===== src/rtl/imem_loader_pkg.sv =====
// Shared constants and loader state encoding for the boot-time instruction
// memory loader. IMEM_SZ and INST_W must match the processor core's imem.
`ifndef CLOG2
`define CLOG2(x) $clog2(x)
`endif

package imem_loader_pkg;

  // Instruction memory geometry, common with the core
  localparam int IMEM_SZ     = 16;
  localparam int INST_W      = 8;
  localparam int ADDR_W      = `CLOG2(IMEM_SZ);

  // Flops on each asynchronous pad input before it is used
  localparam int SYNC_STAGES = 2;

  // Loader FSM; the encoding is exported on state_out for debug display
  typedef enum logic [2:0] {
    ST_BOOT  = 3'd0,
    ST_LOAD  = 3'd1,
    ST_CHECK = 3'd2,
    ST_RUN   = 3'd3,
    ST_ERROR = 3'd4
  } ld_state_e;

endpackage


===== src/rtl/imem_loader_sync_edge_detect.sv =====
// Multi-flop synchronizer for one asynchronous pad input. With DETECT_EDGE=1
// the output is a one-cycle pulse on each synchronized rising edge; with
// DETECT_EDGE=0 the output is simply the synchronized level.
module imem_loader_sync_edge_detect #(
  parameter int SYNC_STAGES = 2,
  parameter bit DETECT_EDGE = 1'b1
) (
  input  logic clk,
  input  logic rst_n,
  input  logic async_in,
  output logic sig_out
);

  logic [SYNC_STAGES-1:0] sync_q;
  logic [SYNC_STAGES-1:0] sync_d;
  logic                   synced;

  // Stage 0 samples the pad; later stages shift the value along the chain
  always_comb begin
    sync_d[0] = async_in;
    for (int i = 1; i < SYNC_STAGES; i++) begin
      sync_d[i] = sync_q[i-1];
    end
  end

  // Synchronizer chain, cleared by reset so no spurious edge follows release
  always_ff @(posedge clk or negedge rst_n) begin
    if (!rst_n) begin
      sync_q <= '0;
    end else begin
      sync_q <= sync_d;
    end
  end

  assign synced = sync_q[SYNC_STAGES-1];

  generate
    if (DETECT_EDGE) begin : g_edge
      logic prev_q;
      logic prev_d;

      // Previous synchronized value, for rising-edge detection
      always_comb begin
        prev_d = synced;
      end

      // Edge-history flop; keeps tracking even while the consumer ignores pulses
      always_ff @(posedge clk or negedge rst_n) begin
        if (!rst_n) begin
          prev_q <= 1'b0;
        end else begin
          prev_q <= prev_d;
        end
      end

      assign sig_out = synced & ~prev_q;
    end else begin : g_level
      assign sig_out = synced;
    end
  endgenerate

endmodule


===== src/rtl/imem_loader.sv =====
// Boot-time program loader. After reset it samples the load-mode pin; in load
// mode it writes IMEM_SZ strobed bytes into the core's imem, then compares a
// trailing XOR checksum byte. The core is released only on a good checksum, or
// immediately when loading is bypassed.
module imem_loader #(
  parameter int IMEM_SZ     = imem_loader_pkg::IMEM_SZ,
  parameter int INST_W      = imem_loader_pkg::INST_W,
  parameter int SYNC_STAGES = imem_loader_pkg::SYNC_STAGES
) (
  input  logic                       clk,
  input  logic                       rst_n,
  input  logic                       ld_mode_in,
  input  logic                       ld_strobe_in,
  input  logic [INST_W-1:0]          ld_data_in,
  output logic                       imem_we_out,
  output logic [$clog2(IMEM_SZ)-1:0] imem_waddr_out,
  output logic [INST_W-1:0]          imem_wdata_out,
  output logic                       core_run_out,
  output logic                       load_err_out,
  output logic [2:0]                 state_out
);

  import imem_loader_pkg::*;

  localparam int AW = $clog2(IMEM_SZ);

  // BOOT lingers long enough for the mode pin to clear the synchronizer
  localparam logic [1:0]    WAIT_LAST = 2'(SYNC_STAGES);
  localparam logic [AW-1:0] LAST_ADDR = AW'(IMEM_SZ - 1);

  logic stb;
  logic mode_sync;

  ld_state_e         state_q,  state_d;
  logic [1:0]        wait_q,   wait_d;
  logic [AW-1:0]     cnt_q,    cnt_d;
  logic [INST_W-1:0] acc_q,    acc_d;
  logic              we_q,     we_d;
  logic [AW-1:0]     waddr_q,  waddr_d;
  logic [INST_W-1:0] wdata_q,  wdata_d;
  logic              run_q,    run_d;
  logic              err_q,    err_d;

  imem_loader_sync_edge_detect #(
    .SYNC_STAGES (SYNC_STAGES),
    .DETECT_EDGE (1'b1)
  ) u_strobe_sync (
    .clk      (clk),
    .rst_n    (rst_n),
    .async_in (ld_strobe_in),
    .sig_out  (stb)
  );

  imem_loader_sync_edge_detect #(
    .SYNC_STAGES (SYNC_STAGES),
    .DETECT_EDGE (1'b0)
  ) u_mode_sync (
    .clk      (clk),
    .rst_n    (rst_n),
    .async_in (ld_mode_in),
    .sig_out  (mode_sync)
  );

  // Next-state logic: boot decision, byte capture, checksum verdict
  always_comb begin
    state_d = state_q;
    wait_d  = wait_q;
    cnt_d   = cnt_q;
    acc_d   = acc_q;
    we_d    = 1'b0;
    waddr_d = waddr_q;
    wdata_d = wdata_q;
    // The release follows RUN by one cycle so the core reset comes from a flop
    run_d   = (state_q == ST_RUN);
    err_d   = err_q;

    case (state_q)
      ST_BOOT: begin
        // Strobes are ignored here; the edge detector still tracks the pin
        if (wait_q == WAIT_LAST) begin
          state_d = mode_sync ? ST_LOAD : ST_RUN;
        end else begin
          wait_d = wait_q + 2'd1;
        end
      end

      ST_LOAD: begin
        if (stb) begin
          // Data pins are held long enough to be sampled raw in the stb cycle
          we_d    = 1'b1;
          waddr_d = cnt_q;
          wdata_d = ld_data_in;
          acc_d   = acc_q ^ ld_data_in;
          if (cnt_q == LAST_ADDR) begin
            cnt_d   = '0;
            state_d = ST_CHECK;
          end else begin
            cnt_d = cnt_q + 1'b1;
          end
        end
      end

      ST_CHECK: begin
        if (stb) begin
          if (ld_data_in == acc_q) begin
            state_d = ST_RUN;
          end else begin
            state_d = ST_ERROR;
            err_d   = 1'b1;
          end
        end
      end

      ST_RUN, ST_ERROR: begin
        // Terminal until the next reset
      end

      default: begin
        state_d = ST_BOOT;
      end
    endcase
  end

  // Loader FSM and all registered outputs
  always_ff @(posedge clk or negedge rst_n) begin
    if (!rst_n) begin
      state_q <= ST_BOOT;
      wait_q  <= '0;
      cnt_q   <= '0;
      acc_q   <= '0;
      we_q    <= 1'b0;
      waddr_q <= '0;
      wdata_q <= '0;
      run_q   <= 1'b0;
      err_q   <= 1'b0;
    end else begin
      state_q <= state_d;
      wait_q  <= wait_d;
      cnt_q   <= cnt_d;
      acc_q   <= acc_d;
      we_q    <= we_d;
      waddr_q <= waddr_d;
      wdata_q <= wdata_d;
      run_q   <= run_d;
      err_q   <= err_d;
    end
  end

  assign imem_we_out    = we_q;
  assign imem_waddr_out = waddr_q;
  assign imem_wdata_out = wdata_q;
  assign core_run_out   = run_q;
  assign load_err_out   = err_q;
  assign state_out      = state_q;

endmodule


===== config.mk =====
export PLATFORM = asap7
export DESIGN_NAME = imem_loader
export DESIGN_NICKNAME = d
export VERILOG_FILES = /design/src/rtl/imem_loader_pkg.sv /design/src/rtl/imem_loader_sync_edge_detect.sv /design/src/rtl/imem_loader.sv
export SDC_FILE = /design/constraint.sdc
export NUM_CORES = 1
export LEC_CHECK = 0
export BUFFER_PORTS_ARGS = -buffer_cell BUFx2_ASAP7_75t_R
export CAP_MARGIN = 25
export CORE_MARGIN = 1.2
export CORE_UTILIZATION = 50
export CORNER = BC
export CTS_BUF_LIST = BUFx2_ASAP7_75t_R BUFx4_ASAP7_75t_R BUFx8_ASAP7_75t_R
export DETAILED_ROUTE_END_ITERATION = 8
export GPL_TIMING_DRIVEN = 0
export HOLD_SLACK_MARGIN = 3.0
export PLACE_DENSITY = 0.83
export REMOVE_ABC_BUFFERS = 1
export SETUP_SLACK_MARGIN = 5.0
export SLEW_MARGIN = 10
export SYNTH_ARGS = -nofsm -noshare
export SYNTH_HDL_FRONTEND = slang
export SYNTH_SLANG_ARGS = --single-unit

===== constraint.sdc =====
# times in ps, capacitances in fF
create_clock -name clk -period 165 [get_ports clk]
set_input_delay 24.75 -clock clk [delete_from_list [all_inputs] [get_ports clk]]
set_output_delay 24.75 -clock clk [all_outputs]
set_load 3 [all_outputs]

==> results of run 1 <==
==> Yosys cell counts (all sizes together) <==
master / number / area (sq um)
OAI21: 3 / 0.350
OA21: 5 / 0.510
OR5: 1 / 0.117
AND2: 11 / 0.962
OA211: 3 / 0.350
OR3: 3 / 0.262
OA22: 1 / 0.146
INV: 23 / 1.12
XOR2: 11 / 1.76
NOR2: 1 / 0.0875
DFFASRHQN: 37 / 14.0
TIEHI: 1 / 0.0437
OR4: 4 / 0.408
XNOR2: 9 / 1.44
AND3: 2 / 0.175
AO21: 11 / 0.962
AND4: 2 / 0.204
AND5: 1 / 0.117
NAND2: 9 / 0.787
BUF: 5 / 0.554
==> state kept, by name, indices dropped and copies added (netlist names), 2 cells and up <==
signal,cells
state_out,3
wait_q,2
u_mode_sync.sync_q,2
imem_waddr_out,4
acc_q,8
imem_wdata_out,8
u_strobe_sync.sync_q,2
cnt_q,4
==> path summary, 6_finish.rpt <==
kind                                    startpoint                      end  slack (ps)  cells past startpoint
min reg2reg                u_strobe_sync.sync_q[0]  u_strobe_sync.sync_q[1]          32                      1
min in group clk                      ld_strobe_in  u_strobe_sync.sync_q[0]           7                      3
min                                          rst_n              imem_we_out           4                      1
max in group asynchronous                    rst_n    u_mode_sync.sync_q[1]         135                      1
max reg2reg                u_strobe_sync.sync_q[1]                 cnt_q[2]         -18                      6
max                        u_strobe_sync.sync_q[1]                 cnt_q[2]         -18                      6
==> power groups by stage <==
stage	Sequential, W	Combinational (W)	Clock [W]
floorplan	0.000231	0.0000154	0
global placement	0.000231	0.0000293	0
detailed placement	0.000231	0.0000296	0
CTS	0.000224	0.0000335	0.000165
global route	0.000224	0.0000365	0.000175
finish	0.000224	0.0000338	0.000162
==> timing repair <==
item / 4_1_cts / 5_1_grt
pin swaps: 10 / 4
setup endpoints to repair: 32 / 29
hold buffers: 4 / 0
resized for setup: 4 / 3
setup buffers: 14 / 1
hold endpoints to repair: 2 / 0
==> final cells by class <==
cell class	count	share of cell area
well taps	50	0.0465
inverters	23	0.0372
clock inverters	2	0.00372
tie cells	37	0.0517
clock buffers	6	0.0140
multi-input cells	77	0.278
repair buffers	48	0.121
flip-flops and latches	37	0.448
==> routing by layer <==
metal  routed length (um)  vias up
M4                     33       19
M6                      0        0
M5                     15        0
M3                    192       63
M1                      -      584
M2                    144      819
M7                      0        -
==> kinds of logic after synthesis <==
logic type | count (synthesis) | synth area share
DFF | 37 | 0.575
xor gates and xnor gates | 20 | 0.132
other | 1 | 0.00179
buffers and inverters | 28 | 0.0687
AOI/OAI and AO/OA | 23 | 0.0950
and+or+nand+nor | 34 | 0.128
==> through the flow <==
stage	utilization	instance area, sq um
6_report	0.672	31.3
5_1_grt	0.672	31.3
4_1_cts	0.668	31.2
3_5_place_dp	0.621	29.0
3_3_place_gp	0.621	29.0
2_1_floorplan	-	25.4
==> summary.txt, run 1 <==
synthesized area: 24.4 sq um
Sequential Area: 14.0 sq um
first-pass GRT wire length: 649 um
CP cell instances: INVx3, NAND2x2, OR4x2, BUFx3, OR3x1, XOR2x2
Bufs on Longest Clock Path: 2
via/cell ratio: 5.30
Slew @ Worst Pin: 118 ps
antenna-violating nets left: 0
Worst Path Required: 191 ps
Ys Warns: 1
CP max stage delay: 51 ps
CTS Buf Count: 5
internal power: 0.000288 W
final routed DRC violation total: 0
critical-path maximum fanout: 5
minimum clock period: 183 ps
Sink Count: 37
vias in the first global route: 1501
Setup violations, final: 21
Crit path max-delay family: simple AND/OR/NAND/NOR gates
core area: 46.7 sq um
HPWL Detailed: 272 um
skew final: 3.69 ps
most frequent cells in the layout: 38 x BUFx2, 37 x DFFASRHQNx1, 37 x TIEHIx1
Hold Slack: 3.56 ps
Die W: 9.38 um
DRT iter0 DRCs: 18
combinational fraction of design power: 0.081
Distinct cells, synth: 24
HP Class: in2async
Tcrit/Tclk final: 1.11
GPL Wtd Cong: 0.479
status: finished, violations left
Switching Power: 0.000132 W
Site Rows: 25
final WL: 386 um
synthesized flop and latch total: 37
Reg clk slew, reported paths: 25 ps
Global Route M2 Usage: 0.116
Max VDD drop: 3.12 mV
Worst setup EP type: flip-flop
die extent in y: 9.38 um
dpl cells: 253
DRT Pass-1 Iters: 2
pre-CTS WS: -68.0 ps
detailed-route via count: 1485
CTS tree: built
total grt overflow: 0
Gate Count Post-Synth: 143
n_diodes: 0
sum of buffers and inverters on the critical path: 2
Switching Fraction: 0.314
Worst-Skew Late Latency: 38 ps
Leak Pwr: 17.6 nW
fmax: 5460 MHz
PD cells: 13400 nW/um^2
GRT M3 Usage: 0.118
Slew Viols, Final: 0
clock root buffer: BUFx2
fin cells: 280
Layout area overhead: 28.5%
DR WL/cell: 1.38 um
IO Port Bufs: 29
IO Pins: 30
PnR worst setup slack: -18.2 ps
fill count: 232
area occupied by multi-input gates: 8.72 sq um
largest net degree at the start of global routing: 38
RSZ-0062 raised after global routing: true
Worst setup SP type: flip-flop
most common cell after layout, fill and taps aside: BUFx2
M4 usage: 0.0296
register area share after synthesis: 0.575
Arr. time, crit path: 209 ps
Max H-tree Level: 2
Hold Fails Final Rpt: 0
Syn Area/Cell: 0.171 sq um
Setup CP Type: reg2reg
GR Util All Layers: 0.0587
Seq pwr share: 0.533
failing checks: negative setup slack
CP max-delay cell: DFFASRHQNx1
Nets: 241
total power draw: 0.000420 W
Die Area: 88.1 sq um
clock group share of total power: 0.386
layout cell share with drive strength beyond 1: 0.448
Slew headroom: 0.632
busiest grt layer: M3
Setup TNS: -259 ps
Max-Cap Viols: 0
initial core utilization: 0.523
Power figures use the tool's default switching activity.
==> run 2, diff against run 1 <==
==> constraint.sdc (replaced) <==
# times in ps, capacitances in fF
create_clock -name clk -period 165 [get_ports clk]
set_input_delay 24.75 -clock clk [delete_from_list [all_inputs] [get_ports clk]]
set_output_delay 24.75 -clock clk [all_outputs]
set_load 10 [all_outputs]
==> run 2 against run 1 <==
The run still ends with negative setup slack unresolved. Cell count increased by 0.36%. Critical path depth unchanged. Setup slack improved by 0.29 ps. Core utilization increased by 0.22 points. Clock skew about the same. Routed wire length increased by 0.78%. Non-clock buffer count increased by 1. Sequential share of layout area decreased by 0.15 points. Count of clock-buffer cells in the layout unchanged. Highest routed layer unchanged.
==> summary.txt, run 2 (synthesis results as in run 1) <==
PD cells: 13400 nW/um^2 (about the same)
CP max-delay cell: DFFASRHQNx1 (unchanged)
fin cells: 281 (was 280)
Sink Count: 37 (unchanged)
critical-path maximum fanout: 5 (unchanged)
die extent in y: 9.38 um (unchanged)
fill count: 230 (was 232)
PnR worst setup slack: -17.9 ps (was -18.2 ps)
vias in the first global route: 1521 (was 1501)
fmax: 5470 MHz (was 5460 MHz)
Die W: 9.38 um (unchanged)
Bufs on Longest Clock Path: 2 (unchanged)
Worst Path Required: 191 ps (about the same)
pre-CTS WS: -68.0 ps (unchanged)
GR Util All Layers: 0.0590 (was 0.0587)
most frequent cells in the layout: 37 x DFFASRHQNx1, 37 x TIEHIx1, 37 x BUFx2 (was 38 x BUFx2, 37 x DFFASRHQNx1, 37 x TIEHIx1)
number of cells on the worst reg-to-reg path: 6 (unchanged)
Die Area: 88.1 sq um (unchanged)
Setup CP Type: reg2reg (unchanged)
Worst-Skew Late Latency: 38 ps (about the same)
status: finished, violations left (unchanged)
Slew Viols, Final: 0 (unchanged)
via/cell ratio: 5.30 (about the same)
final core occ: 0.674 (was 0.672)
clock root buffer: BUFx2 (unchanged)
CP cell instances: INVx3, NAND2x2, OR4x2, BUFx3, OR3x1, XOR2x2 (unchanged)
Leak Pwr: 17.7 nW (was 17.6 nW)
Reg clk slew, reported paths: 25 ps (about the same)
initial core utilization: 0.523 (unchanged)
DRT iter0 DRCs: 18 (unchanged)
Max H-tree Level: 2 (unchanged)
Reg2Reg Setup Slack: -18 ps (about the same)
final routed DRC violation total: 0 (unchanged)
layout cell share with drive strength beyond 1: 0.450 (was 0.448)
IO Port Bufs: 29 (unchanged)
Slew headroom: 0.632 (about the same)
Slew @ Worst Pin: 118 ps (about the same)
CP max stage delay: 51 ps (about the same)
n_diodes: 0 (unchanged)
CTS Buf Count: 5 (unchanged)
final WL: 389 um (was 386 um)
sum of buffers and inverters on the critical path: 2 (unchanged)
CP Depth: 6 (unchanged)
HPWL Detailed: 272 um (unchanged)
Max VDD drop: 3.14 mV (was 3.12 mV)
Worst setup SP type: flip-flop (unchanged)
antenna-violating nets left: 0 (unchanged)
DR WL/cell: 1.38 um (about the same)
largest net degree at the start of global routing: 38 (unchanged)
HP Class: in2async (unchanged)
DRT Pass-1 Iters: 2 (unchanged)
Layout area overhead: 28.9% (was 28.5%)
Max-Cap Viols: 0 (unchanged)
GPL Wtd Cong: 0.479 (unchanged)
Tcrit/Tclk final: 1.11 (about the same)
Nets: 242 (was 241)
Hold Fails Final Rpt: 0 (unchanged)
CTS tree: built (unchanged)
Crit path max-delay family: simple AND/OR/NAND/NOR gates (unchanged)
failing checks: negative setup slack (unchanged)
detailed-route via count: 1489 (was 1485)
area occupied by multi-input gates: 8.72 sq um (unchanged)
RSZ-0062 raised after global routing: true (unchanged)
Setup violations, final: 21 (unchanged)
Worst setup EP type: flip-flop (unchanged)
Site Rows: 25 (unchanged)
IO Pins: 30 (unchanged)
first-pass GRT wire length: 651 um (was 649 um)
skew final: 3.68 ps (was 3.69 ps)
minimum clock period: 183 ps (about the same)
Sequential Area: 14.0 sq um (unchanged)
final instance area: 31.4 sq um (was 31.3 sq um)
Arr. time, crit path: 209 ps (about the same)
Post-DP Area: 29.0 sq um (unchanged)
core area: 46.7 sq um (unchanged)
dpl cells: 253 (unchanged)
total grt overflow: 0 (unchanged)
run 2: cell types whose count changed in the layout (fill, tap and decap cells not counted), sizes merged:
cell  previous run  this run
BUF             54        55
run 2: final timing paths:
kind	start	end
worst min-delay path	rst_n	imem_we_out
worst max register to register	u_strobe_sync.sync_q[1]	cnt_q[2]
worst max-delay path	u_strobe_sync.sync_q[1]	cnt_q[2]
min in group clk	ld_strobe_in	u_strobe_sync.sync_q[0]
worst min register to register	u_strobe_sync.sync_q[0]	u_strobe_sync.sync_q[1]
max in group asynchronous	rst_n	u_mode_sync.sync_q[1]
run 2: layout make-up:
class                           instances  area share
Sequential cell                        37       0.446
Multi-Input combinational cell         77       0.277
Timing Repair Buffer                   49       0.124
Tie cell                               37      0.0515
Tap cell                               50      0.0464
Inverter                               23      0.0371
Clock buffer                            6      0.0139
Clock inverter                          2     0.00371
run 2: per-layer routing:
metal	global-route usage	routed length [um]	up-vias
M2	0.115	146	823
M4	0.0296	32	19
M7	0	0	-
M1	-	-	586
M5	0.0231	15	0
M3	0.121	195	61
M6	0	0	0
run 2: where the power goes:
group	switching [W]	leakage [nW]	internal, W
Sequential	0.00000143	4.08	0.000222
Clock	0.000110	0.326	0.0000526
Combinational	0.0000206	13.3	0.0000132
run 2: what timing repair did:
item	in CTS	in global routing
endpoints found under the setup margin	32	30
pin swaps	10	4
endpoints found under the hold margin	2	0
resized for setup	7	2
setup buffers	14	2
hold buffers	4	0
run 2: through the flow:
| stage | hold slack, ps | TNS, ps | total power [W] |
|---|---|---|---|
| after global routing | 4.29 | -381 | 0.000435 |
| after CTS | 5.07 | -252 | 0.000422 |
| after floorplan | 7.85 | -1327 | 0.000246 |
| after global placement | 25.8 | -1367 | 0.000260 |
| after detailed placement | 25.9 | -1391 | 0.000261 |
| final | 3.27 | -257 | 0.000420 |
==> run 3, diff against run 2 <==
BUFFER_PORTS_ARGS = -buffer_cell BUFx3_ASAP7_75t_R   (was -buffer_cell BUFx2_ASAP7_75t_R)
CTS_CLUSTER_SIZE = 10   (was not set)
==> run 3 against run 2 <==
The flow still finishes with violations (negative setup slack). Largest cell class unchanged. Via count rose by 3.9%. Maximum frequency fell by 0.54%. Highest routed layer unchanged. Clock skew fell by 0.23 ps. Critical endpoint is now state_out[1]. Total power rose by 4.7%. Critical path type unchanged. Core utilization rose by 4.3 points. Largest power group unchanged.
==> summary.txt, run 3 (synthesis results as in run 1) <==
IO Port Bufs: 29 (unchanged)
skew final: 3.46 ps (was 3.68 ps)
Setup CP Type: reg2reg (unchanged)
clock group share of total power: 0.405 (was 0.387)
CP cell instances: XOR2x2, AND4x1, AND5x1, AND4x1, OA22x2 (was INVx3, NAND2x2, OR4x2, BUFx3, OR3x1, XOR2x2)
Slew @ Worst Pin: 93.5 ps (was 118 ps)
Nets: 250 (was 242)
DRT Pass-1 Iters: 3 (was 2)
most used cell, CP: AND4x1
largest net degree at the start of global routing: 38 (unchanged)
Max VDD drop: 2.81 mV (was 3.14 mV)
detailed-route via count: 1547 (was 1489)
GR Util All Layers: 0.0618 (was 0.0590)
Reg clk slew, reported paths: 24 ps (was 25 ps)
initial core utilization: 0.523 (unchanged)
Site Rows: 25 (unchanged)
Die W: 9.38 um (unchanged)
minimum clock period: 184 ps (was 183 ps)
Switching Power: 0.000126 W (was 0.000132 W)
n_diodes: 0 (unchanged)
status: finished, violations left (unchanged)
most frequent cells in the layout: 44 x BUFx3, 37 x DFFASRHQNx1, 37 x TIEHIx1 (was 37 x DFFASRHQNx1, 37 x TIEHIx1, 37 x BUFx2)
Sequential Area: 14.0 sq um (unchanged)
Worst-Skew Late Latency: 38 ps (about the same)
GPL Wtd Cong: 0.480 (was 0.479)
Hold Fails Final Rpt: 0 (unchanged)
Arr. time, crit path: 209 ps (about the same)
Sink Count: 37 (unchanged)
Seq pwr share: 0.509 (was 0.533)
first-pass GRT wire length: 687 um (was 651 um)
IO Pins: 30 (unchanged)
Worst setup EP type: flip-flop (unchanged)
Bufs on Longest Clock Path: 2 (unchanged)
DR WL/cell: 1.44 um (was 1.38 um)
PD cells: 13200 nW/um^2 (was 13400 nW/um^2)
Max-Cap Viols: 0 (unchanged)
Layout area overhead: 37.1% (was 28.9%)
Hold Slack: 7.03 ps (was 3.27 ps)
Reg2Reg Setup Slack: -19 ps (was -18 ps)
RSZ-0062 raised after global routing: true (unchanged)
combinational fraction of design power: 0.086 (was 0.080)
Slew Viols, Final: 0 (unchanged)
number of cells on the worst reg-to-reg path: 5 (was 6)
Slew headroom: 0.708 (was 0.632)
final WL: 414 um (was 389 um)
total power draw: 0.000440 W (was 0.000420 W)
CP max stage delay: 48 ps (was 51 ps)
Setup violations, final: 26 (was 21)
DRT iter0 DRCs: 6 (was 18)
CP max-delay cell: DFFASRHQNx1 (unchanged)
Setup TNS: -260 ps (was -257 ps)
final routed DRC violation total: 0 (unchanged)
Die Area: 88.1 sq um (unchanged)
final instance area: 33.4 sq um (was 31.4 sq um)
fin cells: 288 (was 281)
vias in the first global route: 1505 (was 1521)
WL M4: 34 um (was 32 um)
Post-DP Area: 29.4 sq um (was 29.0 sq um)
antenna-violating nets left: 0 (unchanged)
Max H-tree Level: 2 (unchanged)
CTS tree: built (unchanged)
via/cell ratio: 5.37 (was 5.30)
layout cell share with drive strength beyond 1: 0.466 (was 0.450)
clock root buffer: BUFx2 (unchanged)
wl on M2: 157 um (was 146 um)
critical-path maximum fanout: 2 (was 5)
HPWL Detailed: 277 um (was 272 um)
Worst setup SP type: flip-flop (unchanged)
HP Class: in2reg (was in2async)
CTS Buf Count: 5 (unchanged)
most common cell after layout, fill and taps aside: BUFx3
core area: 46.7 sq um (unchanged)
failing checks: negative setup slack (unchanged)
Switching Fraction: 0.285 (was 0.314)
fmax: 5440 MHz (was 5470 MHz)
PnR worst setup slack: -18.9 ps (was -17.9 ps)
Leak Pwr: 20.6 nW (was 17.7 nW)
die extent in y: 9.38 um (unchanged)
internal power: 0.000314 W (was 0.000288 W)
total grt overflow: 0 (unchanged)
dpl cells: 253 (unchanged)
Tcrit/Tclk final: 1.11 (about the same)
WL M3: 205 um (was 195 um)
area occupied by multi-input gates: 9.19 sq um (was 8.72 sq um)
Max Used Layer: M5 (unchanged)
cell count of the worst hold path: 3
fill count: 220 (was 230)
Worst Path Required: 190 ps (was 191 ps)
[run 3: changes by cell type in the layout (fill, tap and decap cells not counted)]
cell,previous run,this run
INVx5,0,1
INVx3,4,5
BUFx12f,0,1
BUFx2,37,12
INVx2,2,0
INVx4,1,0
BUFx6f,1,5
AND2x4,0,8
AND2x2,11,3
BUFx8,0,1
BUFx3,17,44
[run 3: power groups by stage]
stage          clock network, W  registers [W]  logic [W]
3_5_place_dp                  0       0.000231  0.0000317
5_1_grt                0.000188       0.000224  0.0000404
2_1_floorplan                 0       0.000231  0.0000154
3_3_place_gp                  0       0.000231  0.0000315
4_1_cts                0.000179       0.000224  0.0000361
6_report               0.000178       0.000224  0.0000378
[run 3: critical path, delay by kind of cell (launching register included)]
kind,cells,cell delay [ps]
and+or+nand+nor,3,78
AOI/OAI and AO/OA,1,18
xor gates and xnor gates,1,27
DFF,1,48
[run 3: area by class of cell]
type | instances | share of cell area
Clock buffer | 7 | 0.0183
Inverter | 23 | 0.0353
Sequential cell | 37 | 0.420
Timing Repair Buffer | 56 | 0.158
Tap cell | 50 | 0.0436
Multi-Input combinational cell | 77 | 0.275
Timing Repair inverter | 1 | 0.00218
Tie cell | 37 | 0.0484
[run 3: routing by layer]
layer	track usage	up-vias
M7	0	-
M6	0	0
M5	0.0236	0
M4	0.0264	20
M3	0.121	71
M2	0.132	855
M1	-	601
[run 3: stage by stage]
step                       util  setup slack, ps
after floorplan               -            -64.1
after global placement    0.630            -67.5
after detailed placement  0.630            -68.6
after CTS                 0.698            -18.7
after global routing      0.717            -22.7
final                     0.717            -18.9
[run 3: path summary, 6_finish.rpt]
path	start	to
min in group asynchronous	rst_n	cnt_q[0]
min reg2reg	u_mode_sync.sync_q[0]	u_mode_sync.sync_q[1]
max	acc_q[5]	state_out[1]
max in group asynchronous	rst_n	u_mode_sync.sync_q[1]
min	ld_strobe_in	u_strobe_sync.sync_q[0]
max reg2reg	acc_q[5]	state_out[1]
[run 3: what timing repair did]
action / 4_1_cts / 5_1_grt
setup buffers: 13 / 7
endpoints found under the setup margin: 32 / 30
cloned: 2 / 0
hold buffers: 5 / 1
resized for setup: 21 / 6
pin swaps: 21 / 1
hold endpoints to repair: 39 / 3
